**src/rtl/mem_bus_arbiter.sv**
```systemverilog
// Two-requester (instruction fetch / data) arbiter onto one shared memory port,
// alternating priority on contention and aborting transfers that never acknowledge.
module mem_bus_arbiter #(
   parameter int unsigned TIMEOUT = 16
) (
   input  logic        clk,
   input  logic        rst,
   input  logic        i_req,
   input  logic [31:0] i_addr,
   output logic [31:0] i_rdata,
   output logic        i_done,
   input  logic        d_req,
   input  logic        d_write,
   input  logic [1:0]  d_size,
   input  logic [31:0] d_addr,
   input  logic [31:0] d_wdata,
   output logic [31:0] d_rdata,
   output logic        d_done,
   output logic        m_req,
   output logic        m_write,
   output logic [1:0]  m_size,
   output logic [31:0] m_addr,
   output logic [31:0] m_wdata,
   input  logic [31:0] m_rdata,
   input  logic        m_ack_n,
   output logic        busy,
   output logic        err
);

   localparam logic [1:0] IDLE   = 2'd0;
   localparam logic [1:0] D_XFER = 2'd1;
   localparam logic [1:0] I_XFER = 2'd2;

   localparam int unsigned CW = (TIMEOUT > 1) ? $clog2(TIMEOUT) : 1;

   logic [1:0]    state;
   logic          last_d;
   logic [CW-1:0] cnt;
   logic [31:0]   l_addr;
   logic [31:0]   l_wdata;
   logic          l_write;
   logic [1:0]    l_size;
   logic          d_elig;
   logic          i_elig;
   logic          grant_d;
   logic          grant_i;
   logic          timeout_hit;

   // A requester whose done pulse is showing is still holding req from the
   // finished transfer, so it must not be granted again this cycle.
   always_comb begin
      d_elig      = d_req & ~d_done;
      i_elig      = i_req & ~i_done;
      grant_d     = d_elig & (~i_elig | ~last_d);
      grant_i     = i_elig & ~grant_d;
      timeout_hit = (cnt == CW'(TIMEOUT - 1));
   end

   always_comb begin
      m_req   = (state != IDLE);
      busy    = m_req;
      m_write = m_req & l_write;
      m_size  = m_req ? l_size  : '0;
      m_addr  = m_req ? l_addr  : '0;
      m_wdata = m_req ? l_wdata : '0;
   end

   always_ff @(posedge clk or negedge rst) begin
      if (!rst) begin
         state   <= IDLE;
         last_d  <= 1'b0;
         cnt     <= '0;
         l_addr  <= '0;
         l_wdata <= '0;
         l_write <= 1'b0;
         l_size  <= '0;
         i_rdata <= '0;
         d_rdata <= '0;
         i_done  <= 1'b0;
         d_done  <= 1'b0;
         err     <= 1'b0;
      end else begin
         i_done <= 1'b0;
         d_done <= 1'b0;
         err    <= 1'b0;
         case (state)
            IDLE: begin
               cnt <= '0;
               if (grant_d) begin
                  state   <= D_XFER;
                  last_d  <= 1'b1;
                  l_addr  <= d_addr;
                  l_write <= d_write;
                  l_size  <= d_size;
                  l_wdata <= d_write ? d_wdata : '0;
               end else if (grant_i) begin
                  state   <= I_XFER;
                  last_d  <= 1'b0;
                  l_addr  <= i_addr;
                  l_write <= 1'b0;
                  l_size  <= 2'b10;
                  l_wdata <= '0;
               end
            end
            D_XFER, I_XFER: begin
               if (!m_ack_n) begin
                  state <= IDLE;
                  if (state == D_XFER) begin
                     d_done <= 1'b1;
                     if (!l_write) d_rdata <= m_rdata;
                  end else begin
                     i_done  <= 1'b1;
                     i_rdata <= m_rdata;
                  end
               end else if (timeout_hit) begin
                  state <= IDLE;
                  err   <= 1'b1;
                  if (state == D_XFER) begin
                     d_done  <= 1'b1;
                     d_rdata <= '0;
                  end else begin
                     i_done  <= 1'b1;
                     i_rdata <= '0;
                  end
               end else begin
                  cnt <= cnt + CW'(1);
               end
            end
            default: state <= IDLE;
         endcase
      end
   end

endmodule

```
**config.mk**
```make
export PLATFORM = ihp-sg13g2
export DESIGN_NAME = mem_bus_arbiter
export DESIGN_NICKNAME = d
export VERILOG_FILES = /design/src/rtl/mem_bus_arbiter.sv
export SDC_FILE = /design/constraint.sdc
export NUM_CORES = 1
export LEC_CHECK = 0
export BUFFER_PORTS_ARGS = -buffer_cell sg13g2_buf_2
export CAP_MARGIN = 10
export CELL_PAD_IN_SITES_DETAIL_PLACEMENT = 1
export CELL_PAD_IN_SITES_GLOBAL_PLACEMENT = 1
export CORE_MARGIN = 24
export CORE_UTILIZATION = 41
export DETAILED_ROUTE_END_ITERATION = 10
export PLACE_DENSITY = 0.84
export SLEW_MARGIN = 40
export SYNTH_ARGS = -nofsm -noshare
export SYNTH_HDL_FRONTEND = slang
export SYNTH_SLANG_ARGS = --single-unit
```
**constraint.sdc**
```tcl
create_clock -name clk -period 1.79 [get_ports clk]
set_clock_uncertainty 0.1 [all_clocks]
set_input_delay 0.0895 -clock clk [delete_from_list [all_inputs] [get_ports clk]]
set_output_delay 0.0895 -clock clk [all_outputs]
set_load 0.01 [all_outputs]
```
==> metrics.csv <==
metric,value,unit
fin_crit_sh,95.85,%
crit_type,flop to flop,
cellLeakagePower,608.8,nW
port_buffers,271,
area_growth,57.29,%
drt-initial-drc-count,495,
nWellTaps,0,
routed_wl,45430,microns
fp.dieH,216.1,microns
route.vias.total,7609,
dr.pass1.iters,5,
timing.critical_path.mode_cell,buf_1,
finalWeightedCongestion,0.5776,
final_cell_mix,"buf_2, dfrbpq_1, dlygate4sd3_1, o21ai_1, a22oi_1",
die-area,0.04672,sq mm
grt.total_usage,12.52,%
rsz0062_at_grt,true,
coreArea,0.02731,sq mm
yosysUniqueCellTypes,24,
comb_power_share,32.1,%
cp.arrival,1.87,ns
yosys.area.top_type_share,59.61,%
first_global_vias,7673,
cts_tree,built,
timing.fmax,0.5829,GHz
irDropWorstVdd,16.27,mV
syn_inst,678,
clkPwrFrac,24.6,%
synthTopCellsByArea,"dfrbpq_1, a22oi_1, o21ai_1",
nets,1327,
cp_cell_sequence,nor2b_1 > o21ai_1 > buf_2 > buf_1 > buf_1 > a22oi_1 > nand2_1 > dlygate4sd3_1,
syn_area_per_cell,17.10,sq um
fin_setup_tns,0,ns
clkTransAtPathRegs,0.03,ns
cts_buffer_depth,3,
place_area,0.01433,sq mm
seqPwrFrac,43.4,%
slowest_stage,dlygate4sd3_1,
vias_per_cell,6.330,
setup_viol_count_final,0,
swShare,29.38,%
drive_gt1_share,28.62,%
slowest_delay,0.40,ns
cp_num_buf_inv,4,
endpoint_kind,flop,
start_util,42.45,%
dp_hpwl,28140,microns
worst_pin_slew,0.5397,ns
cts_made_buffers,49,
rows,43,
failed_checks,fanout limit,
yosys_register_bits,141,
seq_area_frac_synth,59.61,%
p_per_area,869.2,mW/mm^2
yosysWarnings,1,
grt-ovfl-total,0,
ctsRootBufferMaster,buf_8,
grt_pass1_wl,65320,microns
slew_violations,0,
drc,0,
whs,0.01461,ns
hold_violations,0,
grt_max_degree,17,
num_io_pins,272,
finish.instance_area,0.01823,sq mm
cellInternalPower,0.01119,W
outcome,"complete, but fails checks",
p_switching,0.004656,W
h-tree-depth,5,
wl_per_cell,37.79,microns
cts.sinks,141,
min_path_type,input port to flop,
critPathRequiredTime,1.94,ns
die_x,216.1,microns
yosysTopAreaCell,dfrbpq_1,
antenna_cells,0,
drv_fanout,1,
worst-path-max-fanout,8,
syn-cell-area,0.01159,sq mm
relSlewSlack,78.47,%
crit_family,buffers and inverters,
cp-start-kind,flop,
ant_nets,0,
period_needed,1.716,ns
drv_cap,0,
antenna_found_initial,0,
layout_commonest_cell,buf_2,
syn_nets,814,
insertion_delay,0.37,ns
tightest hold or removal path, stage by stage:
cell and delay [ns]:
buf_2 0.06, nand2_2 0.06, buf_1 0.15, o21ai_1 0.08
layer usage:
metal	vias up	GRT usage [%]	part of all wire [%]	wire length, microns
Metal1	3460	-	-	-
Metal2	3748	35.89	58	26170
Metal3	395	15.17	35	15740
Metal4	6	1.541	7.7	3483
Metal5	-	0	0.066	30
power by group through the flow:
stage          clock network (W)  registers [W]  logic [W]
2_1_floorplan                  0        0.00676    0.00212
3_3_place_gp                   0        0.00679    0.00393
3_5_place_dp                   0        0.00681    0.00409
4_1_cts                  0.00385        0.00679    0.00476
5_1_grt                  0.00406        0.00696    0.00549
6_report                 0.00389        0.00687    0.00509
sequential cells by signal, summed over array words and instances (netlist names):
register / flops
state: 2
i_done: 1
l_addr: 32
err: 1
l_wdata: 32
l_size: 2
cnt: 4
l_write: 1
i_rdata: 32
last_d: 1
d_rdata: 32
d_done: 1
path summary, 6_finish.rpt:
| check | startpoint | endpoint | slack [ns] | depth (start not counted) |
|---|---|---|---|---|
| worst max-delay path | d_done | l_addr[24] | 0.07 | 8 |
| worst min-delay path | d_write | l_wdata[24] | 0.01 | 4 |
| worst max register to register | d_done | l_addr[24] | 0.07 | 8 |
| worst min register to register | l_wdata[27] | l_wdata[27] | 0.18 | 2 |
| max in group asynchronous | rst | l_wdata[1] | 0.73 | 5 |
| min in group asynchronous | rst | i_rdata[15] | 0.35 | 3 |
cells by family after synthesis:
logic type	Yosys count	synth area share [%]
flops	141	59.61
simple gates	196	14.36
buf+inv	133	8.095
compound gates	208	17.94
cells in the mapped netlist (all sizes together):
cell type and count:
a21o 1, nand4 1, o21ai 101, and4 1, and3 2, and2 72
a221oi 2, a21oi 4, dfrbpq 141, inv 72, nor3 2, nor2b 3
buf 61, a22oi 100, nand3 32, nor2 9, nand2 70, nand2b 3
nand3b 1
cell type report:
class / count / area (sq um)
fill: 1709 / 9074
clock inverter: 13 / 70.76
multi-input combinational: 404 / 3752
sequential: 141 / 6907
inverter: 72 / 391.9
timing repair buffer: 523 / 5607
clock buffer: 49 / 1504
timing repair:
item	4_1_cts	5_1_grt
resized for setup	0	7
hold buffers	140	0
endpoints found under the setup margin	0	44
endpoints found under the hold margin	137	0
setup buffers	0	3
metrics by stage:
step,power (W),setup WS (ns),util (%),std cells
detailed placement,0.01089,0.3194,52.49,997
global placement,0.01072,0.3875,52.49,997
floorplan,0.008882,0.7345,-,678
global route,0.01651,-0.01013,66.77,1202
CTS,0.01541,0.03214,66.63,1199
finish,0.01585,0.07434,66.77,1202
Power figures use the tool's default switching activity.
